The PDK used here is ASAP7 with modified .lib files: the timing, capacitance and power values were changed, while the .lef, .gds and wire RC files are unchanged. All results below are for the modified .lib, and differ from what the original PDK gives.

===== config.mk =====
export PLATFORM = asap7
export DESIGN_NAME = muldiv_unit_flat
export DESIGN_NICKNAME = d
export VERILOG_FILES = /design/src/rtl/muldiv_unit_if.sv /design/src/rtl/muldiv_unit.sv /design/src/flat_wrapper.sv
export SDC_FILE = /design/constraint.sdc
export NUM_CORES = 1
export LEC_CHECK = 0
export BC_NLDM_LIB_FILES = /design/modified/asap7sc7p5t_AO_RVT_FF_nldm_211120.lib /design/modified/asap7sc7p5t_INVBUF_RVT_FF_nldm_220122.lib /design/modified/asap7sc7p5t_OA_RVT_FF_nldm_211120.lib /design/modified/asap7sc7p5t_SIMPLE_RVT_FF_nldm_211120.lib /design/modified/asap7sc7p5t_SEQ_RVT_FF_nldm_220123.lib
export BUFFER_PORTS_ARGS = -buffer_cell BUFx2_ASAP7_75t_R
export CORE_MARGIN = 1
export CORE_UTILIZATION = 60
export CORNER = BC
export DETAILED_ROUTE_END_ITERATION = 10
export PLACE_DENSITY = 0.8
export REMOVE_ABC_BUFFERS = 1
export SYNTH_ARGS = -nofsm -noshare
export SYNTH_HDL_FRONTEND = slang
export SYNTH_SLANG_ARGS = --single-unit
export TNS_END_PERCENT = 1

===== constraint.sdc =====
# times in ps, capacitances in fF
create_clock -name SYS_clk -period 1420 [get_ports SYS_clk]
set_clock_uncertainty 10 [all_clocks]
set_input_delay 284 -clock SYS_clk [delete_from_list [all_inputs] [get_ports SYS_clk]]
set_output_delay 284 -clock SYS_clk [all_outputs]
set_load 0.5 [all_outputs]

===== src/rtl/muldiv_unit_if.sv =====
// Request/response bundle for the multi-cycle multiply/divide unit.
// The core is the master (issues requests, consumes results); the unit is the slave.
interface muldiv_unit_if #(
   parameter int XLEN = 32
);
   logic            req_valid;
   logic            req_ready;
   logic [2:0]      req_funct3;
   logic [XLEN-1:0] req_rs1;
   logic [XLEN-1:0] req_rs2;
   logic [4:0]      req_rd;
   logic            rsp_valid;
   logic            rsp_ready;
   logic [XLEN-1:0] rsp_result;
   logic [4:0]      rsp_rd;

   modport master (
      output req_valid, req_funct3, req_rs1, req_rs2, req_rd, rsp_ready,
      input  req_ready, rsp_valid, rsp_result, rsp_rd
   );

   modport slave (
      input  req_valid, req_funct3, req_rs1, req_rs2, req_rd, rsp_ready,
      output req_ready, rsp_valid, rsp_result, rsp_rd
   );
endinterface


===== src/rtl/muldiv_unit.sv =====
// Multi-cycle RV M-extension unit: shift-add multiply (MUL_BITS/cycle) and
// restoring divide (1 bit/cycle) on magnitudes, with sign fix-up afterwards.
module muldiv_unit #(
   parameter int XLEN     = 32,
   parameter int MUL_BITS = 4
) (
   input  logic         SYS_clk,
   input  logic         SYS_reset_n,
   input  logic         flush,
   muldiv_unit_if.slave bus,
   output logic         busy,
   output logic [1:0]   dbg_state
);
   // Handshakes: a transfer happens on a rising edge where valid && ready are both
   // high; valid never waits on ready, and DONE holds result/rd stable until taken.
   localparam int ITER_MUL = XLEN / MUL_BITS;
   localparam int CW       = $clog2(XLEN) + 1;
   localparam logic [CW-1:0]   MUL_LAST = CW'(ITER_MUL - 1);
   localparam logic [CW-1:0]   DIV_LAST = CW'(XLEN - 1);
   localparam logic [XLEN-1:0] MOST_NEG = {1'b1, {(XLEN-1){1'b0}}};

   typedef enum logic [1:0] {S_IDLE, S_CALC, S_FIX, S_DONE} state_t;

   state_t            state, state_nxt;
   logic [CW-1:0]     cnt;
   logic [2:0]        op_q;
   logic [4:0]        rd_q;
   logic [XLEN-1:0]   opnd;       // multiplicand for mul, divisor for div
   logic [2*XLEN-1:0] acc;        // {hi, multiplier} for mul, quotient in low half for div
   logic [XLEN-1:0]   rem;
   logic              neg_q;
   logic              special_q;
   logic [XLEN-1:0]   spec_res_q;
   logic [XLEN-1:0]   rsp_result_q;
   logic [4:0]        rsp_rd_q;

   logic              accept;
   logic              in_div, a_sgn, b_sgn, div_zero, div_ovf;
   logic [XLEN-1:0]   a_mag, b_mag, spec_res;
   logic [XLEN+MUL_BITS-1:0] mul_hi_ext, mul_a_ext, mul_d_ext, mul_sum;
   logic [XLEN:0]     div_shift, div_diff;
   logic [2*XLEN-1:0] prod;
   logic [XLEN-1:0]   quo, rmd, fix_res;

   assign accept        = bus.req_valid && bus.req_ready;
   assign bus.req_ready = (state == S_IDLE) && !flush;
   assign bus.rsp_valid = (state == S_DONE);
   assign bus.rsp_result = rsp_result_q;
   assign bus.rsp_rd    = rsp_rd_q;
   assign busy          = (state != S_IDLE);
   assign dbg_state     = state;

   // Operand decode at accept: signedness, magnitudes and the two special cases.
   always_comb begin
      in_div = bus.req_funct3[2];
      a_sgn  = 1'b0;
      b_sgn  = 1'b0;
      if (in_div) begin
         a_sgn = bus.req_rs1[XLEN-1] & ~bus.req_funct3[0];
         b_sgn = bus.req_rs2[XLEN-1] & ~bus.req_funct3[0];
      end else begin
         a_sgn = bus.req_rs1[XLEN-1] &
                 ((bus.req_funct3[1:0] == 2'b01) || (bus.req_funct3[1:0] == 2'b10));
         b_sgn = bus.req_rs2[XLEN-1] & (bus.req_funct3[1:0] == 2'b01);
      end
      a_mag    = a_sgn ? -bus.req_rs1 : bus.req_rs1;
      b_mag    = b_sgn ? -bus.req_rs2 : bus.req_rs2;
      div_zero = in_div && (bus.req_rs2 == '0);
      div_ovf  = in_div && !bus.req_funct3[0] &&
                 (bus.req_rs1 == MOST_NEG) && (bus.req_rs2 == '1);
      spec_res = '0;
      if (div_zero)
         spec_res = bus.req_funct3[1] ? bus.req_rs1 : '1;
      else if (div_ovf)
         spec_res = bus.req_funct3[1] ? '0 : bus.req_rs1;
   end

   always_comb begin
      mul_hi_ext = {{MUL_BITS{1'b0}}, acc[2*XLEN-1:XLEN]};
      mul_a_ext  = {{MUL_BITS{1'b0}}, opnd};
      mul_d_ext  = {{XLEN{1'b0}}, acc[MUL_BITS-1:0]};
      mul_sum    = mul_hi_ext + mul_a_ext * mul_d_ext;
      div_shift  = {rem, acc[XLEN-1]};
      div_diff   = div_shift - {1'b0, opnd};
   end

   always_comb begin
      prod    = neg_q ? -acc : acc;
      quo     = neg_q ? -acc[XLEN-1:0] : acc[XLEN-1:0];
      rmd     = neg_q ? -rem : rem;
      fix_res = prod[XLEN-1:0];
      if (special_q)
         fix_res = spec_res_q;
      else if (op_q[2])
         fix_res = op_q[1] ? rmd : quo;
      else if (op_q[1:0] != 2'b00)
         fix_res = prod[2*XLEN-1:XLEN];
   end

   always_ff @(posedge SYS_clk or negedge SYS_reset_n) begin
      if (!SYS_reset_n) state <= S_IDLE;
      else              state <= state_nxt;
   end

   // Special cases still pass through FIX so their result is registered one edge
   // after accept, giving a uniform rsp path.
   always_comb begin
      state_nxt = state;
      case (state)
         S_IDLE: if (accept) state_nxt = (div_zero || div_ovf) ? S_FIX : S_CALC;
         S_CALC: if (cnt == '0) state_nxt = S_FIX;
         S_FIX:  state_nxt = S_DONE;
         S_DONE: if (bus.rsp_ready) state_nxt = S_IDLE;
         default: state_nxt = S_IDLE;
      endcase
      if (flush) state_nxt = S_IDLE;
   end

   always_ff @(posedge SYS_clk or negedge SYS_reset_n) begin
      if (!SYS_reset_n) begin
         cnt          <= '0;
         op_q         <= '0;
         rd_q         <= '0;
         opnd         <= '0;
         acc          <= '0;
         rem          <= '0;
         neg_q        <= 1'b0;
         special_q    <= 1'b0;
         spec_res_q   <= '0;
         rsp_result_q <= '0;
         rsp_rd_q     <= '0;
      end else begin
         case (state)
            S_IDLE: if (accept) begin
               op_q       <= bus.req_funct3;
               rd_q       <= bus.req_rd;
               opnd       <= in_div ? b_mag : a_mag;
               acc        <= {{XLEN{1'b0}}, (in_div ? a_mag : b_mag)};
               rem        <= '0;
               cnt        <= in_div ? DIV_LAST : MUL_LAST;
               neg_q      <= (in_div && bus.req_funct3[1]) ? a_sgn : (a_sgn ^ b_sgn);
               special_q  <= div_zero || div_ovf;
               spec_res_q <= spec_res;
            end
            S_CALC: begin
               cnt <= cnt - CW'(1);
               if (op_q[2]) begin
                  rem             <= div_diff[XLEN] ? div_shift[XLEN-1:0] : div_diff[XLEN-1:0];
                  acc[XLEN-1:0]   <= {acc[XLEN-2:0], ~div_diff[XLEN]};
               end else begin
                  acc <= {mul_sum, acc[XLEN-1:MUL_BITS]};
               end
            end
            S_FIX: begin
               rsp_result_q <= fix_res;
               rsp_rd_q     <= rd_q;
            end
            default: ;
         endcase
      end
   end
endmodule


===== src/flat_wrapper.sv =====
// flat-port wrapper written by rule: the top's interface ports become plain ports
module muldiv_unit_flat 
#(
   parameter int XLEN     = 32,
   parameter int MUL_BITS = 4
)
  (SYS_clk, SYS_reset_n, flush, busy, dbg_state, bus_req_valid, bus_req_funct3, bus_req_rs1, bus_req_rs2, bus_req_rd, bus_rsp_ready, bus_req_ready, bus_rsp_valid, bus_rsp_result, bus_rsp_rd);
  muldiv_unit_if #(.XLEN(XLEN)) bus_i ();
  input  logic SYS_clk;
  input  logic SYS_reset_n;
  input  logic flush;
  output logic busy;
  output logic [1:0] dbg_state;
  input wire logic [$bits(bus_i.req_valid)-1:0] bus_req_valid;
  input wire logic [$bits(bus_i.req_funct3)-1:0] bus_req_funct3;
  input wire logic [$bits(bus_i.req_rs1)-1:0] bus_req_rs1;
  input wire logic [$bits(bus_i.req_rs2)-1:0] bus_req_rs2;
  input wire logic [$bits(bus_i.req_rd)-1:0] bus_req_rd;
  input wire logic [$bits(bus_i.rsp_ready)-1:0] bus_rsp_ready;
  output wire logic [$bits(bus_i.req_ready)-1:0] bus_req_ready;
  output wire logic [$bits(bus_i.rsp_valid)-1:0] bus_rsp_valid;
  output wire logic [$bits(bus_i.rsp_result)-1:0] bus_rsp_result;
  output wire logic [$bits(bus_i.rsp_rd)-1:0] bus_rsp_rd;
  assign bus_i.req_valid = bus_req_valid;
  assign bus_i.req_funct3 = bus_req_funct3;
  assign bus_i.req_rs1 = bus_req_rs1;
  assign bus_i.req_rs2 = bus_req_rs2;
  assign bus_i.req_rd = bus_req_rd;
  assign bus_i.rsp_ready = bus_rsp_ready;
  assign bus_req_ready = bus_i.req_ready;
  assign bus_rsp_valid = bus_i.rsp_valid;
  assign bus_rsp_result = bus_i.rsp_result;
  assign bus_rsp_rd = bus_i.rsp_rd;
  muldiv_unit #(.XLEN(XLEN), .MUL_BITS(MUL_BITS)) u_core (.SYS_clk(SYS_clk), .SYS_reset_n(SYS_reset_n), .flush(flush), .bus(bus_i), .busy(busy), .dbg_state(dbg_state));
endmodule

===== asap7_excerpts/config.mk =====
# From asap7/config.mk (excerpt)
# The design's config.mk overrides what is set with ?=.
export DONT_USE_CELLS          = *x1p*_ASAP7* *xp*_ASAP7*
export DONT_USE_CELLS          += SDF* ICG*
export PLACE_DENSITY ?= 0.60
export MIN_ROUTING_LAYER       ?= M2
export MIN_CLK_ROUTING_LAYER   ?= M4
export MAX_ROUTING_LAYER       ?= M7

===== asap7_excerpts/tech.lef =====
# From asap7/lef/asap7_tech_1x_201209.lef (excerpt)
LAYER M1
  TYPE ROUTING ;
  DIRECTION VERTICAL ;
  PITCH 0.036 ;
  WIDTH 0.018 ;
END M1
LAYER M2
  TYPE ROUTING ;
  DIRECTION HORIZONTAL ;
  WIDTH 0.018 ;
  PITCH 0.045 0.036 ;
END M2
LAYER M3
  TYPE ROUTING ;
  DIRECTION VERTICAL ;
  PITCH 0.036 ;
  WIDTH 0.018 ;
END M3
LAYER M4
  TYPE ROUTING ;
  DIRECTION HORIZONTAL ;
  PITCH 0.048 ;
  WIDTH 0.024 ;
END M4
LAYER M5
  TYPE ROUTING ;
  DIRECTION VERTICAL ;
  PITCH 0.048 ;
  WIDTH 0.024 ;
END M5
LAYER M6
  TYPE ROUTING ;
  DIRECTION HORIZONTAL ;
  PITCH 0.064 ;
  WIDTH 0.032 ;
END M6
LAYER M7
  TYPE ROUTING ;
  DIRECTION VERTICAL ;
  PITCH 0.064 ;
  WIDTH 0.032 ;
  TYPE ROUTING ;
  DIRECTION VERTICAL ;
END M7
# From asap7/lef/asap7sc7p5t_28_R_1x_220121a.lef (excerpt)
SITE asap7sc7p5t
  CLASS CORE ;
  SIZE 0.054 BY 0.270 ;
END asap7sc7p5t

===== asap7_excerpts/setRC.tcl =====
# From asap7/setRC.tcl (excerpt)
# Resistance in kohm and capacitance in fF, per um of wire. Final timing uses extracted values instead.
set_layer_rc -layer M2 -resistance 4.62311E-02 -capacitance 1.84542E-01
set_layer_rc -layer M3 -resistance 3.63251E-02 -capacitance 1.53955E-01
set_layer_rc -layer M4 -resistance 2.03083E-02 -capacitance 1.89434E-01
set_layer_rc -layer M5 -resistance 1.93005E-02 -capacitance 1.71593E-01
set_layer_rc -layer M6 -resistance 1.18619E-02 -capacitance 1.76146E-01
set_layer_rc -layer M7 -resistance 1.25311E-02 -capacitance 1.47030E-01
set_wire_rc -signal -resistance 3.23151E-02 -capacitance 1.73323E-01
set_wire_rc -clock -resistance 5.13971E-02 -capacitance 1.44549E-01

===== asap7_excerpts/modified/cells.lib =====
/* modified .lib (not the original values) */
/* Excerpt of the modified library that the flow read. Cells: for some kinds of gate, the type with
   the most total area after synthesis (run 1). It also covers part of the worst setup path after
   synthesis (run 1). Some of that path's arcs have their delay table, with only the index points
   near the path's slews and loads. Of an arc's conditions, only those that set its delay on the
   path are kept. The other tables are samples, cut to their first index points. All files have the
   units and conditions of the first. Everything else is left out. */
/* /design/modified/asap7sc7p5t_AO_RVT_FF_nldm_211120.lib (modified) */
library (asap7sc7p5t_AO_RVT_FF_nldm_211120) {
  delay_model : table_lookup;
  capacitive_load_unit (1,ff);
  leakage_power_unit : "1pW";
  time_unit : "1ps";
  voltage_unit : "1V";
  input_threshold_pct_fall : 50;
  input_threshold_pct_rise : 50;
  nom_voltage : 0.77;
  output_threshold_pct_fall : 50;
  output_threshold_pct_rise : 50;
  slew_lower_threshold_pct_fall : 10;
  slew_lower_threshold_pct_rise : 10;
  slew_upper_threshold_pct_fall : 90;
  slew_upper_threshold_pct_rise : 90;
  lu_table_template (delay_template_7x7_x1) {
    variable_1 : input_net_transition;
    variable_2 : total_output_net_capacitance;
  }
  power_lut_template (power_template_7x7_x1) {
    variable_1 : input_transition_time;
    variable_2 : total_output_net_capacitance;
  }
  cell (AO21x1_ASAP7_75t_R) {
    area : 0.08748;
    leakage_power () {
      value : 63.1516;
    }
    pin (Y) {
      direction : output;
      function : "(A1 * A2) + (B)";
      max_capacitance : 46.08;
      internal_power () {
        related_pin : "B";
        when : "(!A1 * !A2)";
        rise_power (power_template_7x7_x1) {
          index_1 ("5, 10");
          index_2 ("0.72, 1.44");
          values ( \
            "0.103387, 0.108251", \
            "0.0984231, 0.102425" \
          );
        }
      }
    }
    pin (A1) {
      direction : input;
      capacitance : 0.595208;
    }
    pin (A2) {
      direction : input;
      capacitance : 0.608806;
    }
    pin (B) {
      direction : input;
      capacitance : 0.609084;
    }
  }
  cell (AO221x1_ASAP7_75t_R) {
    area : 0.1458;
    pin (Y) {
      direction : output;
      function : "(A1 * A2) + (B1 * B2) + (C)";
      max_capacitance : 46.08;
      timing () {
        related_pin : "B1";
        timing_sense : positive_unate;
        timing_type : combinational;
        when : "(A1 * !A2 * B2 * !C)";
        cell_rise (delay_template_7x7_x1) {
          index_1 ("5, 10, 20");
          index_2 ("0.72, 1.44");
          values ( \
            "23.5458, 27.1671", \
            "25.4249, 29.0346", \
            "29.3266, 32.9256" \
          );
        }
      }
    }
    pin (A1) {
      direction : input;
      capacitance : 0.503422;
    }
    pin (A2) {
      direction : input;
      capacitance : 0.470604;
    }
    pin (B1) {
      direction : input;
      capacitance : 0.547618;
    }
    pin (B2) {
      direction : input;
      capacitance : 0.516083;
    }
    pin (C) {
      direction : input;
      capacitance : 0.513036;
    }
  }
  cell (AOI211x1_ASAP7_75t_R) {
    area : 0.17496;
    pin (Y) {
      direction : output;
      function : "(!A1 * !B * !C) + (!A2 * !B * !C)";
      max_capacitance : 46.08;
      timing () {
        related_pin : "B";
        timing_sense : negative_unate;
        timing_type : combinational;
        when : "(!A1 * A2 * !C)";
        cell_rise (delay_template_7x7_x1) {
          index_1 ("5, 10");
          index_2 ("2.88, 5.76");
          values ( \
            "24.5202, 39.6642", \
            "26.1608, 41.3297" \
          );
        }
      }
    }
    pin (A1) {
      direction : input;
      capacitance : 0.879139;
    }
    pin (A2) {
      direction : input;
      capacitance : 0.95712;
    }
    pin (B) {
      direction : input;
      capacitance : 0.93607;
    }
    pin (C) {
      direction : input;
      capacitance : 1.01729;
    }
  }
}
/* /design/modified/asap7sc7p5t_INVBUF_RVT_FF_nldm_220122.lib (modified) */
library (asap7sc7p5t_INVBUF_RVT_FF_nldm_211120) {
  lu_table_template (delay_template_7x7_x1) {
    variable_1 : input_net_transition;
    variable_2 : total_output_net_capacitance;
  }
  cell (BUFx2_ASAP7_75t_R) {
    area : 0.0729;
    leakage_power () {
      value : 131.338;
    }
    pin (Y) {
      direction : output;
      function : "A";
      max_capacitance : 92.16;
    }
    pin (A) {
      direction : input;
      capacitance : 0.559731;
    }
  }
  cell (BUFx6f_ASAP7_75t_R) {
    area : 0.1458;
    pin (Y) {
      direction : output;
      function : "A";
      max_capacitance : 184.32;
      timing () {
        related_pin : "A";
        timing_sense : positive_unate;
        timing_type : combinational;
        cell_rise (delay_template_7x7_x1) {
          index_1 ("40, 80");
          index_2 ("2.88, 5.76");
          values ( \
            "26.8319, 29.3453", \
            "33.2731, 35.9356" \
          );
        }
      }
    }
    pin (A) {
      direction : input;
      capacitance : 1.29317;
    }
  }
  cell (INVx1_ASAP7_75t_R) {
    area : 0.04374;
    leakage_power () {
      value : 23.8098;
    }
    pin (Y) {
      direction : output;
      function : "!A";
      max_capacitance : 46.08;
      timing () {
        related_pin : "A";
        timing_sense : negative_unate;
        timing_type : combinational;
        cell_rise (delay_template_7x7_x1) {
          index_1 ("5, 10, 20");
          index_2 ("0.72, 1.44");
          values ( \
            "7.51617, 10.3741", \
            "9.65508, 12.8077", \
            "12.6821, 16.8697" \
          );
        }
      }
    }
    pin (A) {
      direction : input;
      capacitance : 0.69739;
    }
  }
}
/* /design/modified/asap7sc7p5t_OA_RVT_FF_nldm_211120.lib (modified) */
library (asap7sc7p5t_OA_RVT_FF_nldm_211120) {
  lu_table_template (delay_template_7x7_x1) {
    variable_1 : input_net_transition;
    variable_2 : total_output_net_capacitance;
  }
  cell (OA21x2_ASAP7_75t_R) {
    area : 0.10206;
    leakage_power () {
      value : 108.922;
    }
    pin (Y) {
      direction : output;
      function : "(A1 * B) + (A2 * B)";
      max_capacitance : 92.16;
      timing () {
        related_pin : "A1";
        timing_sense : positive_unate;
        timing_type : combinational;
        cell_rise (delay_template_7x7_x1) {
          index_1 ("5, 10");
          index_2 ("1.44, 2.88");
          values ( \
            "13.5709, 15.7666", \
            "14.839, 17.0352" \
          );
        }
      }
    }
    pin (A1) {
      direction : input;
      capacitance : 0.587439;
    }
    pin (A2) {
      direction : input;
      capacitance : 0.616065;
    }
    pin (B) {
      direction : input;
      capacitance : 0.604505;
    }
  }
}
/* /design/modified/asap7sc7p5t_SIMPLE_RVT_FF_nldm_211120.lib (modified) */
library (asap7sc7p5t_SIMPLE_RVT_FF_nldm_250407) {
  lu_table_template (delay_template_7x7) {
    variable_1 : input_net_transition;
    variable_2 : total_output_net_capacitance;
  }
  power_lut_template (power_template_7x7) {
    variable_1 : input_transition_time;
    variable_2 : total_output_net_capacitance;
  }
  cell (AND2x2_ASAP7_75t_R) {
    area : 0.08748;
    cell_leakage_power : 69.456;
    leakage_power () {
      value : 69.456;
    }
    pin (Y) {
      direction : output;
      function : "(A * B)";
      max_capacitance : 92.16;
    }
    pin (A) {
      direction : input;
      capacitance : 0.469387;
    }
    pin (B) {
      direction : input;
      capacitance : 0.478919;
    }
  }
  cell (AND2x4_ASAP7_75t_R) {
    area : 0.1458;
    pin (Y) {
      direction : output;
      function : "(A * B)";
      max_capacitance : 184.32;
      timing () {
        related_pin : "B";
        timing_sense : positive_unate;
        timing_type : combinational;
        cell_fall (delay_template_7x7) {
          index_1 ("10, 20");
          index_2 ("2.88, 5.76");
          values ( \
            "12.4991, 14.3393", \
            "15.0938, 16.9338" \
          );
        }
      }
    }
    pin (A) {
      direction : input;
      capacitance : 0.936481;
    }
    pin (B) {
      direction : input;
      capacitance : 0.902459;
    }
  }
  cell (FAx1_ASAP7_75t_R) {
    area : 0.20412;
    cell_leakage_power : 142.521;
    leakage_power () {
      value : 142.521;
    }
    pin (CON) {
      direction : output;
      function : "(!A * !B) + (!A * !CI) + (!B * !CI)";
      max_capacitance : 46.08;
      timing () {
        related_pin : "A";
        timing_sense : negative_unate;
        timing_type : combinational;
        cell_rise (delay_template_7x7) {
          index_1 ("5, 10");
          index_2 ("0.72, 1.44");
          values ( \
            "12.6415, 16.0434", \
            "13.8604, 17.2737" \
          );
        }
      }
    }
    pin (SN) {
      direction : output;
      function : "(A * B * !CI) + (A * !B * CI) + (!A * B * CI) + (!A * !B * !CI)";
      max_capacitance : 46.08;
    }
    pin (A) {
      direction : input;
      capacitance : 1.49159;
    }
    pin (B) {
      direction : input;
      capacitance : 1.63665;
    }
    pin (CI) {
      direction : input;
      capacitance : 1.20544;
    }
  }
  cell (NAND2x1_ASAP7_75t_R) {
    area : 0.08748;
    cell_leakage_power : 77.4042;
    leakage_power () {
      value : 77.4042;
    }
    pin (Y) {
      direction : output;
      function : "(!A) + (!B)";
      max_capacitance : 46.08;
      timing () {
        related_pin : "A";
        timing_sense : negative_unate;
        timing_type : combinational;
        cell_rise (delay_template_7x7) {
          index_1 ("5, 10, 20");
          index_2 ("0.72, 1.44, 2.88");
          values ( \
            "6.9019, 8.68391, 12.1479", \
            "8.36064, 10.1533, 13.6409", \
            "10.9419, 13.0749, 16.7" \
          );
        }
      }
    }
    pin (A) {
      direction : input;
      capacitance : 0.809235;
    }
    pin (B) {
      direction : input;
      capacitance : 0.810412;
    }
  }
  cell (NOR2x1_ASAP7_75t_R) {
    area : 0.08748;
    cell_leakage_power : 32.5698;
    leakage_power () {
      value : 32.5698;
    }
    pin (Y) {
      direction : output;
      function : "(!A * !B)";
      max_capacitance : 46.08;
      timing () {
        related_pin : "A";
        timing_sense : negative_unate;
        timing_type : combinational;
        cell_rise (delay_template_7x7) {
          index_1 ("5, 10");
          index_2 ("0.72, 1.44, 2.88");
          values ( \
            "7.75681, 9.91643, 14.1404", \
            "9.1501, 11.3786, 15.6237" \
          );
        }
      }
    }
    pin (A) {
      direction : input;
      capacitance : 0.893341;
    }
    pin (B) {
      direction : input;
      capacitance : 0.905436;
    }
  }
  cell (OR3x1_ASAP7_75t_R) {
    area : 0.08748;
    cell_leakage_power : 88.8242;
    leakage_power () {
      value : 88.8242;
    }
    pin (Y) {
      direction : output;
      function : "(A) + (B) + (C)";
      max_capacitance : 46.08;
    }
    pin (A) {
      direction : input;
      capacitance : 0.699454;
    }
    pin (B) {
      direction : input;
      capacitance : 0.65611;
    }
    pin (C) {
      direction : input;
      capacitance : 0.691507;
    }
  }
  cell (OR4x1_ASAP7_75t_R) {
    area : 0.10206;
    pin (Y) {
      direction : output;
      function : "(A) + (B) + (C) + (D)";
      max_capacitance : 46.08;
      timing () {
        related_pin : "C";
        timing_sense : positive_unate;
        timing_type : combinational;
        cell_fall (delay_template_7x7) {
          index_1 ("10, 20");
          index_2 ("1.44, 2.88, 5.76");
          values ( \
            "23.3065, 27.1214, 33.5384", \
            "24.7349, 28.55, 34.9692" \
          );
        }
      }
      timing () {
        related_pin : "D";
        timing_sense : positive_unate;
        timing_type : combinational;
        cell_fall (delay_template_7x7) {
          index_1 ("5, 10, 20, 40");
          index_2 ("0.72, 1.44, 2.88, 5.76");
          values ( \
            "20.6367, 22.9676, 26.7803, 33.1984", \
            "21.2806, 23.6099, 27.4185, 33.836", \
            "22.5007, 24.8363, 28.6448, 35.0506", \
            "24.4257, 26.8109, 30.6743, 37.1349" \
          );
        }
      }
    }
    pin (A) {
      direction : input;
      capacitance : 0.702915;
    }
    pin (B) {
      direction : input;
      capacitance : 0.6566;
    }
    pin (C) {
      direction : input;
      capacitance : 0.655197;
    }
    pin (D) {
      direction : input;
      capacitance : 0.674574;
    }
  }
  cell (TIEHIx1_ASAP7_75t_R) {
    area : 0.04374;
    cell_leakage_power : 1.34051;
    leakage_power () {
      value : 1.34051;
    }
    pin (H) {
      direction : output;
      function : "1";
    }
  }
  cell (XNOR2x2_ASAP7_75t_R) {
    area : 0.16038;
    cell_leakage_power : 160.54;
    leakage_power () {
      value : 160.54;
    }
    pin (Y) {
      direction : output;
      function : "(A * B) + (!A * !B)";
      max_capacitance : 92.16;
      timing () {
        related_pin : "A";
        timing_sense : non_unate;
        timing_type : combinational;
        cell_rise (delay_template_7x7) {
          index_1 ("5, 10");
          index_2 ("1.44, 2.88");
          values ( \
            "20.1132, 22.3126", \
            "21.234, 23.4386" \
          );
        }
      }
      internal_power () {
        related_pin : "B";
        rise_power (power_template_7x7) {
          index_1 ("5, 10");
          index_2 ("1.44, 2.88, 5.76");
          values ( \
            "1.14032, 1.15832, 1.17359", \
            "1.12943, 1.14635, 1.16255" \
          );
        }
      }
    }
    pin (A) {
      direction : input;
      capacitance : 0.941549;
    }
    pin (B) {
      direction : input;
      capacitance : 0.882476;
    }
  }
}
/* /design/modified/asap7sc7p5t_SEQ_RVT_FF_nldm_220123.lib (modified) */
library (asap7sc7p5t_SEQ_RVT_FF_nldm_220123) {
  lu_table_template (delay_template_7x7) {
    variable_1 : input_net_transition;
    variable_2 : total_output_net_capacitance;
  }
  power_lut_template (passive_power_template_7x1) {
    variable_1 : input_transition_time;
  }
  cell (DFFASRHQNx1_ASAP7_75t_R) {
    area : 0.37908;
    leakage_power () {
      value : 137.283;
    }
    pin (QN) {
      direction : output;
      function : "IQN";
      max_capacitance : 46.08;
      timing () {
        related_pin : "CLK";
        timing_sense : non_unate;
        timing_type : rising_edge;
        cell_rise (delay_template_7x7) {
          index_1 ("5, 10, 20");
          index_2 ("0.72, 1.44");
          values ( \
            "29.5551, 32.3806", \
            "30.7672, 33.6008", \
            "32.9334, 35.7674" \
          );
        }
      }
    }
    pin (CLK) {
      direction : input;
      capacitance : 0.4629;
      internal_power () {
        when : "(!D * !RESETN * !SETN * !QN)";
        rise_power (passive_power_template_7x1) {
          index_1 ("5, 10, 20");
          values ( \
            "0.224115, 0.220872, 0.217731" \
          );
        }
      }
    }
    pin (D) {
      direction : input;
      capacitance : 0.573555;
    }
    pin (RESETN) {
      direction : input;
      capacitance : 0.738676;
    }
    pin (SETN) {
      direction : input;
      capacitance : 1.0713;
    }
    ff (IQN,IQNN) {
      clear : "!SETN";
      clocked_on : "CLK";
      next_state : "!D";
      preset : "!RESETN";
    }
  }
}

(results with the modified .lib)
* Cells and area after synthesis (run 1), for the excerpt's cell types
** Cells by type
- DFFASRHQNx1 :: number 215, total area 81.502 µm²
- XNOR2x2 :: number 215, total area 34.482 µm²
- AO21x1 :: number 216, total area 18.896 µm²
- FAx1 :: number 92, total area 18.779 µm²
- NOR2x1 :: number 195, total area 17.059 µm²
- INVx1 :: number 333, total area 14.565 µm²
- OA21x2 :: number 134, total area 13.676 µm²
- BUFx2 :: number 180, total area 13.122 µm²
- NAND2x1 :: number 123, total area 10.760 µm²
- AND2x2 :: number 122, total area 10.673 µm²
- OR3x1 :: number 106, total area 9.273 µm²
- AO221x1 :: number 50, total area 7.290 µm²
- OR4x1 :: number 16, total area 1.633 µm²
- AOI211x1 :: number 7, total area 1.225 µm²
- BUFx6f :: number 7, total area 1.021 µm²
- AND2x4 :: number 1, total area 0.146 µm²
- TIEHIx1 :: number 1, total area 0.044 µm²
- types not in the excerpt (32) :: number 655, total area 77.930 µm²
- all cells :: number 2668, total area 332.074 µm²

* Cell delays on the worst setup path before layout (run 1)
Ideal clock, no wire load.
** Launch
- Kind :: input to register
- Input arrival :: 284.0 ps
** Arc by arc
- OR5x1 :: arc E->Y, edge in and out fall->fall, input transition 0.0 ps, fanout 3, load 1.79 fF, cell delay 28.4 ps, arrival at the output 312.4 ps
- OR4x1 :: arc D->Y, edge in and out fall->fall, input transition 13.8 ps, fanout 4, load 2.48 fF, cell delay 26.8 ps, arrival at the output 339.3 ps
- OR4x1 :: arc D->Y, edge in and out fall->fall, input transition 15.2 ps, fanout 4, load 2.41 fF, cell delay 26.8 ps, arrival at the output 366.1 ps
- OR5x1 :: arc E->Y, edge in and out fall->fall, input transition 14.9 ps, fanout 4, load 2.44 fF, cell delay 32.3 ps, arrival at the output 398.3 ps
- OR4x1 :: arc D->Y, edge in and out fall->fall, input transition 16.5 ps, fanout 6, load 3.60 fF, cell delay 29.8 ps, arrival at the output 428.1 ps
- OR3x2 :: arc B->Y, edge in and out fall->fall, input transition 19.5 ps, fanout 8, load 5.42 fF, cell delay 27.7 ps, arrival at the output 455.8 ps
- OR4x1 :: arc C->Y, edge in and out fall->fall, input transition 16.4 ps, fanout 3, load 2.56 fF, cell delay 27.2 ps, arrival at the output 483.0 ps
- AND2x4 :: arc B->Y, edge in and out fall->fall, input transition 15.8 ps, fanout 3, load 2.44 fF, cell delay 13.7 ps, arrival at the output 496.7 ps
- AOI211x1 :: arc B->Y, edge in and out fall->rise, input transition 5.5 ps, fanout 4, load 4.43 fF, cell delay 32.8 ps, arrival at the output 529.5 ps
- BUFx6f :: arc A->Y, edge in and out rise->rise, input transition 65.4 ps, fanout 10, load 5.48 fF, cell delay 33.3 ps, arrival at the output 562.8 ps
- AO221x1 :: arc B1->Y, edge in and out rise->rise, input transition 15.1 ps, fanout 1, load 0.57 fF, cell delay 26.7 ps, arrival at the output 589.5 ps
** End of the path
- Arrival time :: 589.5 ps
- Required time :: 1397.8 ps
- Slack :: 808.3 ps

(results with the modified .lib)
==> results.sh, run 1 <==
export IMPL_cts_max_level=1
export IMPL_fp_row_count=86
export IMPL_end_kind="register"
export IMPL_final_cells=3014
export IMPL_r2r_start="u_core.acc[1]"
export IMPL_drive_gt1_share_pct=32.0
export IMPL_power_net_switching_uw=1030
export IMPL_p_leak_uw=0.196
export IMPL_drc=0
export IMPL_tns_ps=0
export IMPL_slew_violations=0
export IMPL_core_region_area_um2=545
export IMPL_timing_fmax_mhz=1520
export IMPL_finalHoldViolCount=0
export IMPL_comb_power_share_pct=79.2
export IMPL_internal_power_uw=1260
export IMPL_clk_latency_ps=95
export IMPL_hp_class="reg2reg"
export IMPL_path_cells="BUFx3, NOR2x1, FAx1, INVx1, FAx1, INVx1, FAx1, AOI22x1, AO32x1, AOI21x1, AO211x2, AO21x1, OA211x2, OA21x2, OA21x2, OAI21x1, AO21x1, XOR2x2, AO32x1"
export IMPL_dp_hpwl_mm=6.31
export IMPL_synth_seq_cells=215
export IMPL_rsz0062_at_grt="no"
export IMPL_cp_num_cells=19
export IMPL_worstSetupStartpointType="register"
export IMPL_setup_slack_ps=762
export IMPL_dp_cells=2989
export IMPL_synth_comb_area_leader="compound AO/OA/AOI/OAI gates"
export IMPL_hold_slack_ps=20.8
export IMPL_cts_resized=0
export IMPL_clkTransAtPathRegs_ps=19
export IMPL_async_flop_share_pct=100
export IMPL_worstSetupPathType="reg2reg"
export IMPL_p_sw_share_pct=45.0
export IMPL_synth_compound_area_share_pct=25.2
export IMPL_hold_path_end="u_core.bus.rsp_result[18]"
export IMPL_grt_pass1_vias=22900
export IMPL_postRouteWirelength_mm=8.32
export IMPL_cts_setup_buffers=0
export IMPL_syn_instance_count=2668
export IMPL_syn_avg_cell_area_um2=0.124
export IMPL_port_buffers=118
export IMPL_finalWeightedCongestion=0.624
export IMPL_avgViaCountPerCell=8.68
export IMPL_required_ps=1491
export IMPL_syn_area_um2=332
export IMPL_synth_cell_types=49
export IMPL_cp_slowest_stage_delay_ps=76
export IMPL_path_max_fanout=31
export IMPL_cap_viol_max_count=0
export IMPL_synth_xor_area_share_pct=12.7
export IMPL_cpMaxStageDelayCell="FAx1"
export IMPL_first_pass_iters=4
export IMPL_synth_top_flop_cell="DFFASRHQNx1"
export IMPL_cts_tree="built"
export IMPL_start_util_pct=60.9
export IMPL_track_usage_pct=15.0
export IMPL_n_fill_cell=2800
export IMPL_worst_pin_slew_ps=282
export IMPL_num_vias=26200
export IMPL_drt_iter0_drc=793
export IMPL_yosysWarnings=1
export IMPL_ios=119
export IMPL_synthToLayoutAreaGrowth_pct=4.34
export IMPL_antenna_left=0
export IMPL_synth_fa_ha_area_share_pct=7.39
export IMPL_die_width_um=25.5
export IMPL_wl_per_cell_um=2.76
export IMPL_dieArea_um2=652
export IMPL_r2r_slack_ps=762
export IMPL_setup_viol=0
export IMPL_p_clk_share_pct=9.4
export IMPL_status="finished clean"
export IMPL_rr_endpoint="u_core.acc[60]"
export IMPL_r2r_cells=19
export IMPL_root_buffer="BUFx8"
export IMPL_grt_pass1_wl_mm=12.5
export IMPL_cpMostUsedCell="FAx1"
export IMPL_hold_depth=1
export IMPL_grt_max_degree=98
export IMPL_drt_m2_wl_mm=2.52
export IMPL_synth_simple_area_share_pct=20.8
export IMPL_holdBufCountCts=0
export IMPL_fin_crit_sh_pct=46.3
export IMPL_wl_m3_mm=4.25
export IMPL_p_per_area_mw_per_mm2=6610
export IMPL_critPathTopFamily="compound AO/OA/AOI/OAI gates"
export IMPL_pre_cts_ws_ps=739
export IMPL_crit_buf_inv=3
export IMPL_worst_hold_startpoint="u_core.bus.rsp_result[18]"
export IMPL_dieHeight_um=25.5
export IMPL_overflow=0
export IMPL_final_nets=3003
export IMPL_vdd_ir_drop_max_mv=5.39
export IMPL_slew_headroom_pct=11.9
export IMPL_cts_sinks=215
export IMPL_diodes=0
export IMPL_cts_buffer_depth=3
export IMPL_fin_crit_ps=658
export IMPL_cts_buffers=15
export IMPL_yosysSeqAreaShare_pct=24.5
export IMPL_arrival_ps=729
export IMPL_pwr_share_seq_pct=11.4
export IMPL_dr_wl_m4_mm=1.27
-- cell type report --
class	instances	area (µm²)	share of cell area, %
clock buffer	20	5.44	1.57
clock inverter	5	0.671	0.194
inverter	337	14.8	4.28
multi-input combinational	1915	219	63.3
sequential	215	81.5	23.5
tap	172	5.02	1.45
tie	215	9.40	2.71
timing repair buffer	135	10.2	2.93
-- cell usage after synthesis, types with 2 or more instances --
cell type,instances,share of area [%]
AO222x2,5,0.26
BUFx3,5,0.13
OA211x2,85,3.0
OAI21x1,62,2.2
OR3x1,106,2.8
OAI22x1,11,0.48
OA21x2,134,4.1
OR2x2,56,1.5
AOI21x1,43,1.5
FAx1,92,5.7
INVx2,4,0.070
XNOR2x2,215,10
AND4x1,42,1.3
AOI211x1,7,0.37
BUFx6f,7,0.31
OA22x2,13,0.57
AO211x2,3,0.21
MAJx2,44,1.7
OR5x1,7,0.25
AO221x1,50,2.2
AO21x1,216,5.7
BUFx12f,5,0.40
AND5x1,14,0.49
AND3x1,87,2.3
OR4x1,16,0.49
DFFASRHQNx1,215,25
BUFx2,180,4.0
AOI22x1,12,0.53
INVx1,333,4.4
NOR2x1,195,5.1
OA222x2,10,0.53
NAND3x1,2,0.097
XOR2x2,47,2.3
AO32x1,70,2.5
BUFx4f,3,0.11
AO22x1,13,0.51
AND2x2,122,3.2
OA31x2,4,0.26
NAND2x1,123,3.2
-- flip-flops by register name, indices dropped and copies added (netlist names), 2 cells and up --
name	cells
u_core.spec_res_q	32
u_core.cnt	6
u_core.bus.rsp_rd	5
u_core.opnd	32
u_core.rd_q	5
u_core.dbg_state	2
u_core.rem	32
u_core.op_q	3
u_core.acc	64
u_core.bus.rsp_result	32
-- worst max path at each step --
| stage | start | to | slack [ps] |
|---|---|---|---|
| 5_1_grt | u_core.acc[1] | u_core.acc[60] | 736 |
| 2_1_floorplan | bus_req_rs2[0] | u_core.spec_res_q[0] | 743 |
| 3_3_place_gp | bus_req_rs2[0] | u_core.spec_res_q[1] | 749 |
| 4_1_cts | u_core.acc[1] | u_core.acc[60] | 765 |
| 6_report | u_core.acc[1] | u_core.acc[60] | 762 |
| 3_5_place_dp | bus_req_rs2[0] | u_core.spec_res_q[2] | 739 |
-- cell families after synthesis --
kind of cell    after synthesis
buf+inv                     537
xor+xnor                    263
flops                       215
other cells                   1
simple gates                772
compound gates              744
fa+ha+maj                   136
-- stage by stage --
step	total power [µW]	cell area, µm²	util, %
6_report	2290	346	63.5
3_5_place_dp	2060	340	62.4
5_1_grt	2370	346	63.5
4_1_cts	2280	346	63.5
2_1_floorplan	1850	325	-
3_3_place_gp	2040	340	62.4
-- power by group through the flow --
stage	Clock, µW	Combinational, µW	Sequential [µW]
6_report	216	1820	261
5_1_grt	221	1890	264
4_1_cts	215	1810	259
3_5_place_dp	0	1800	262
3_3_place_gp	0	1780	260
2_1_floorplan	0	1580	265
-- cells in the final DEF (no fill, tap or decap), types with 106 or more instances in the layout --
| cell type | netlist | layout |
|---|---|---|
| INVx1 | 333 | 332 |
| AO21x1 | 216 | 216 |
| XNOR2x2 | 215 | 215 |
| DFFASRHQNx1 | 215 | 215 |
| TIEHIx1 | 1 | 215 |
| NOR2x1 | 195 | 195 |
| OA21x2 | 134 | 134 |
| NAND2x1 | 123 | 123 |
| AND2x2 | 122 | 122 |
| BUFx2 | 180 | 118 |
| OR3x1 | 106 | 106 |
-- routing by layer --
metal	up-vias	share of wire [%]	track usage [%]
M5	10	3.2	3.09
M7	-	0	0
M3	2485	51	31.9
M6	0	0.096	0
M2	14500	30	34.7
M4	205	15	3.20
M1	9009	-	-
Note: power is estimated with default switching activity, not from simulation.
==> run 2: changes to the inputs <==
ABC_AREA = 1   (was unset)
clock period = 610 ps   (was 1420 ps; I/O delays follow)
(results with the modified .lib)
==> run 2 against run 1 <==
  * Setup slack worse by 660 ps
  * Clock power is 130% higher
  * Maximum frequency grew 30%
  * Final area up 9.2%
  * Synthesized cell count increased by 14%
  * First-iteration DRC count down 31%
  * Area after synthesis rose by 8.5%
  * Sequential power grew to 3.3 times the previous value
  * Flip-flop and latch count stayed put
  * Global-route usage is 0.27 points higher
  * Die area grew 7.8%
==> results.sh, run 2 <==
export IMPL_status="finished clean"
export IMPL_mostFrequentLayoutCell="INVx1"
export IMPL_die_width_um=26.5
export IMPL_overflow=0
export IMPL_root_buffer="BUFx8"
export IMPL_port_buffers=118
export IMPL_seqCellArea_um2=81.5
export IMPL_cpMostUsedCell="NAND2x1"
export IMPL_path_max_fanout=29
export IMPL_cts_buffer_depth=3
export IMPL_yosysWarnings=1
export IMPL_synth_most_common_cell="INVx1"
export IMPL_setup_slack_ps=104
export IMPL_drc=0
export IMPL_cts_sinks=215
export IMPL_cts_tree="built"
export IMPL_cts_setup_buffers=0
export IMPL_holdBufCountCts=0
export IMPL_grt_pass1_vias=25200
export IMPL_p_leak_uw=0.212
export IMPL_dp_cells=3421
export IMPL_start_util_pct=60.6
export IMPL_largest_reg_flops=64
export IMPL_p_per_area_mw_per_mm2=18200
export IMPL_yosysSeqAreaShare_pct=22.6
export IMPL_antenna_left=0
export IMPL_syn_instance_count=3050
export IMPL_diodes=0
export IMPL_syn_area_um2=360
export IMPL_drt_iter0_drc=549
export IMPL_worstSetupPathType="reg2reg"
export IMPL_synth_area_leader_cell="DFFASRHQNx1"
export IMPL_dr_wl_m4_mm=1.35
export IMPL_num_vias=27800
export IMPL_grt_pass1_wl_mm=13.7
export IMPL_wl_m3_mm=4.64
export IMPL_synthToLayoutAreaGrowth_pct=5.03
export IMPL_synth_top_flop_cell="DFFASRHQNx1"
export IMPL_fin_crit_sh_pct=82.9
export IMPL_dieArea_um2=702
export IMPL_finalHoldViolCount=0
export IMPL_path_cells="BUFx3, NOR2x1, FAx1, INVx1, FAx1, INVx1, FAx1, XOR2x2, AND2x2, AND2x2, INVx1, AO21x1, AND2x2, OAI21x1, NAND2x1, NAND2x1, NAND2x1, NAND2x1, XNOR2x2, OAI22x1"
export IMPL_multi_input_area_um2=244
export IMPL_regMostFlops="u_core.acc"
export IMPL_pre_cts_ws_ps=118
export IMPL_clkTransAtPathRegs_ps=19
export IMPL_synth_area_leaders="DFFASRHQNx1, NAND2x1, XOR2x2"
export IMPL_syn_avg_cell_area_um2=0.118
export IMPL_setup_viol=0
export IMPL_wl_per_cell_um=2.63
export IMPL_timing_fmax_mhz=1980
export IMPL_vdd_ir_drop_max_mv=7.39
export IMPL_drive_gt1_share_pct=27.5
export IMPL_hp_class="reg2reg"
export IMPL_final_cells=3444
export IMPL_first_pass_iters=4
export IMPL_avgViaCountPerCell=8.08
export IMPL_track_usage_pct=15.3
export IMPL_synth_seq_cells=215
export IMPL_cts_resized=0
export IMPL_cts_max_level=1
export IMPL_drt_m2_wl_mm=2.90
export IMPL_synth_cell_types=44
export IMPL_cts_buffers=15
export IMPL_fin_crit_ps=506
export IMPL_end_kind="register"
export IMPL_synthTopCellsByCount="INVx1, NAND2x1, NOR2x1, OAI21x1, OA21x2"
export IMPL_grt_max_degree=73
export IMPL_required_ps=681
export IMPL_final_nets=3427
export IMPL_cap_viol_max_count=0
export IMPL_cp_slowest_stage_delay_ps=54
export IMPL_clk_latency_ps=96
export IMPL_worstSetupStartpointType="register"
export IMPL_cpMaxStageDelayCell="BUFx3"
export IMPL_r2r_slack_ps=104
export IMPL_dp_hpwl_mm=7.25
export IMPL_arrival_ps=577
export IMPL_slew_violations=0
export IMPL_dieHeight_um=26.5
export IMPL_hold_slack_ps=21.1
export IMPL_hold_depth=1
export IMPL_mostFrequentLayoutCells="INVx1, NAND2x1, NOR2x1"
export IMPL_postRouteWirelength_mm=9.05
export IMPL_rsz0062_at_grt="no"
export IMPL_finalWeightedCongestion=0.619
export IMPL_fp_row_count=90
export IMPL_ios=119
export IMPL_async_flop_share_pct=100
export IMPL_core_region_area_um2=594
export IMPL_n_fill_cell=3107
export IMPL_worst_pin_slew_ps=237
export IMPL_r2r_cells=20
export IMPL_slew_headroom_pct=25.8
export IMPL_yosys_area_top_type_share_pct=22.6
run 2: kinds of logic after synthesis:
family / share of synthesized area, %
flops: 22.6
fa+ha+maj: 5.98
compound gates: 24.2
xor+xnor: 9.93
simple gates: 27.6
other cells: 0.0121
buf+inv: 9.69
run 2: path summary, 6_finish.rpt:
| path | from | to |
|---|---|---|
| hold reg to reg | u_core.bus.rsp_result[2] | u_core.bus.rsp_result[2] |
| setup reg to reg | u_core.acc[1] | u_core.acc[57] |
| hold / removal | u_core.bus.rsp_result[2] | u_core.bus.rsp_result[2] |
| max in group asynchronous | SYS_reset_n | u_core.dbg_state[1] |
| setup / recovery | u_core.acc[1] | u_core.acc[57] |
| min in group asynchronous | SYS_reset_n | u_core.acc[58] |
run 2: per-layer routing:
layer	global-route usage, %	part of all wire, %
M3	33.0	51
M4	4.10	15
M2	35.1	32
M5	1.78	1.7
M6	0	0.033
M7	0	0
run 2: metrics by stage:
stage | area [µm²] | utilization [%] | setup TNS [ps] | total power, µW
3_5_place_dp | 372 | 62.6 | 0 | 6290
3_3_place_gp | 372 | 62.6 | 0 | 6220
4_1_cts | 378 | 63.6 | 0 | 6810
6_report | 378 | 63.6 | 0 | 6880
5_1_grt | 378 | 63.6 | 0 | 7120
2_1_floorplan | 356 | - | -2841 | 5580
run 2: area by class of cell:
| type | instances | share of cell area [%] |
|---|---|---|
| inverters | 484 | 5.65 |
| multi-input cells | 2185 | 64.4 |
| repair buffers | 142 | 2.89 |
| tie cells | 215 | 2.49 |
| flip-flops and latches | 215 | 21.5 |
| clock buffers | 19 | 1.46 |
| clock inverters | 4 | 0.146 |
| well taps | 180 | 1.39 |
run 2: critical path, delay by kind of cell, from the launching register on:
kind / cells / cell delay (ps)
xor+xnor: 2 / 59
fa+ha+maj: 3 / 115
buf+inv: 4 / 101
compound gates: 3 / 37
flops: 1 / 48
simple gates: 8 / 99
run 2: power by group:
group          internal, µW  leakage, µW  switching (µW)  total (µW)
Sequential              530       0.0176             340         870
Combinational          2500        0.186            3000        5500
Clock                   300      0.00853             207         507
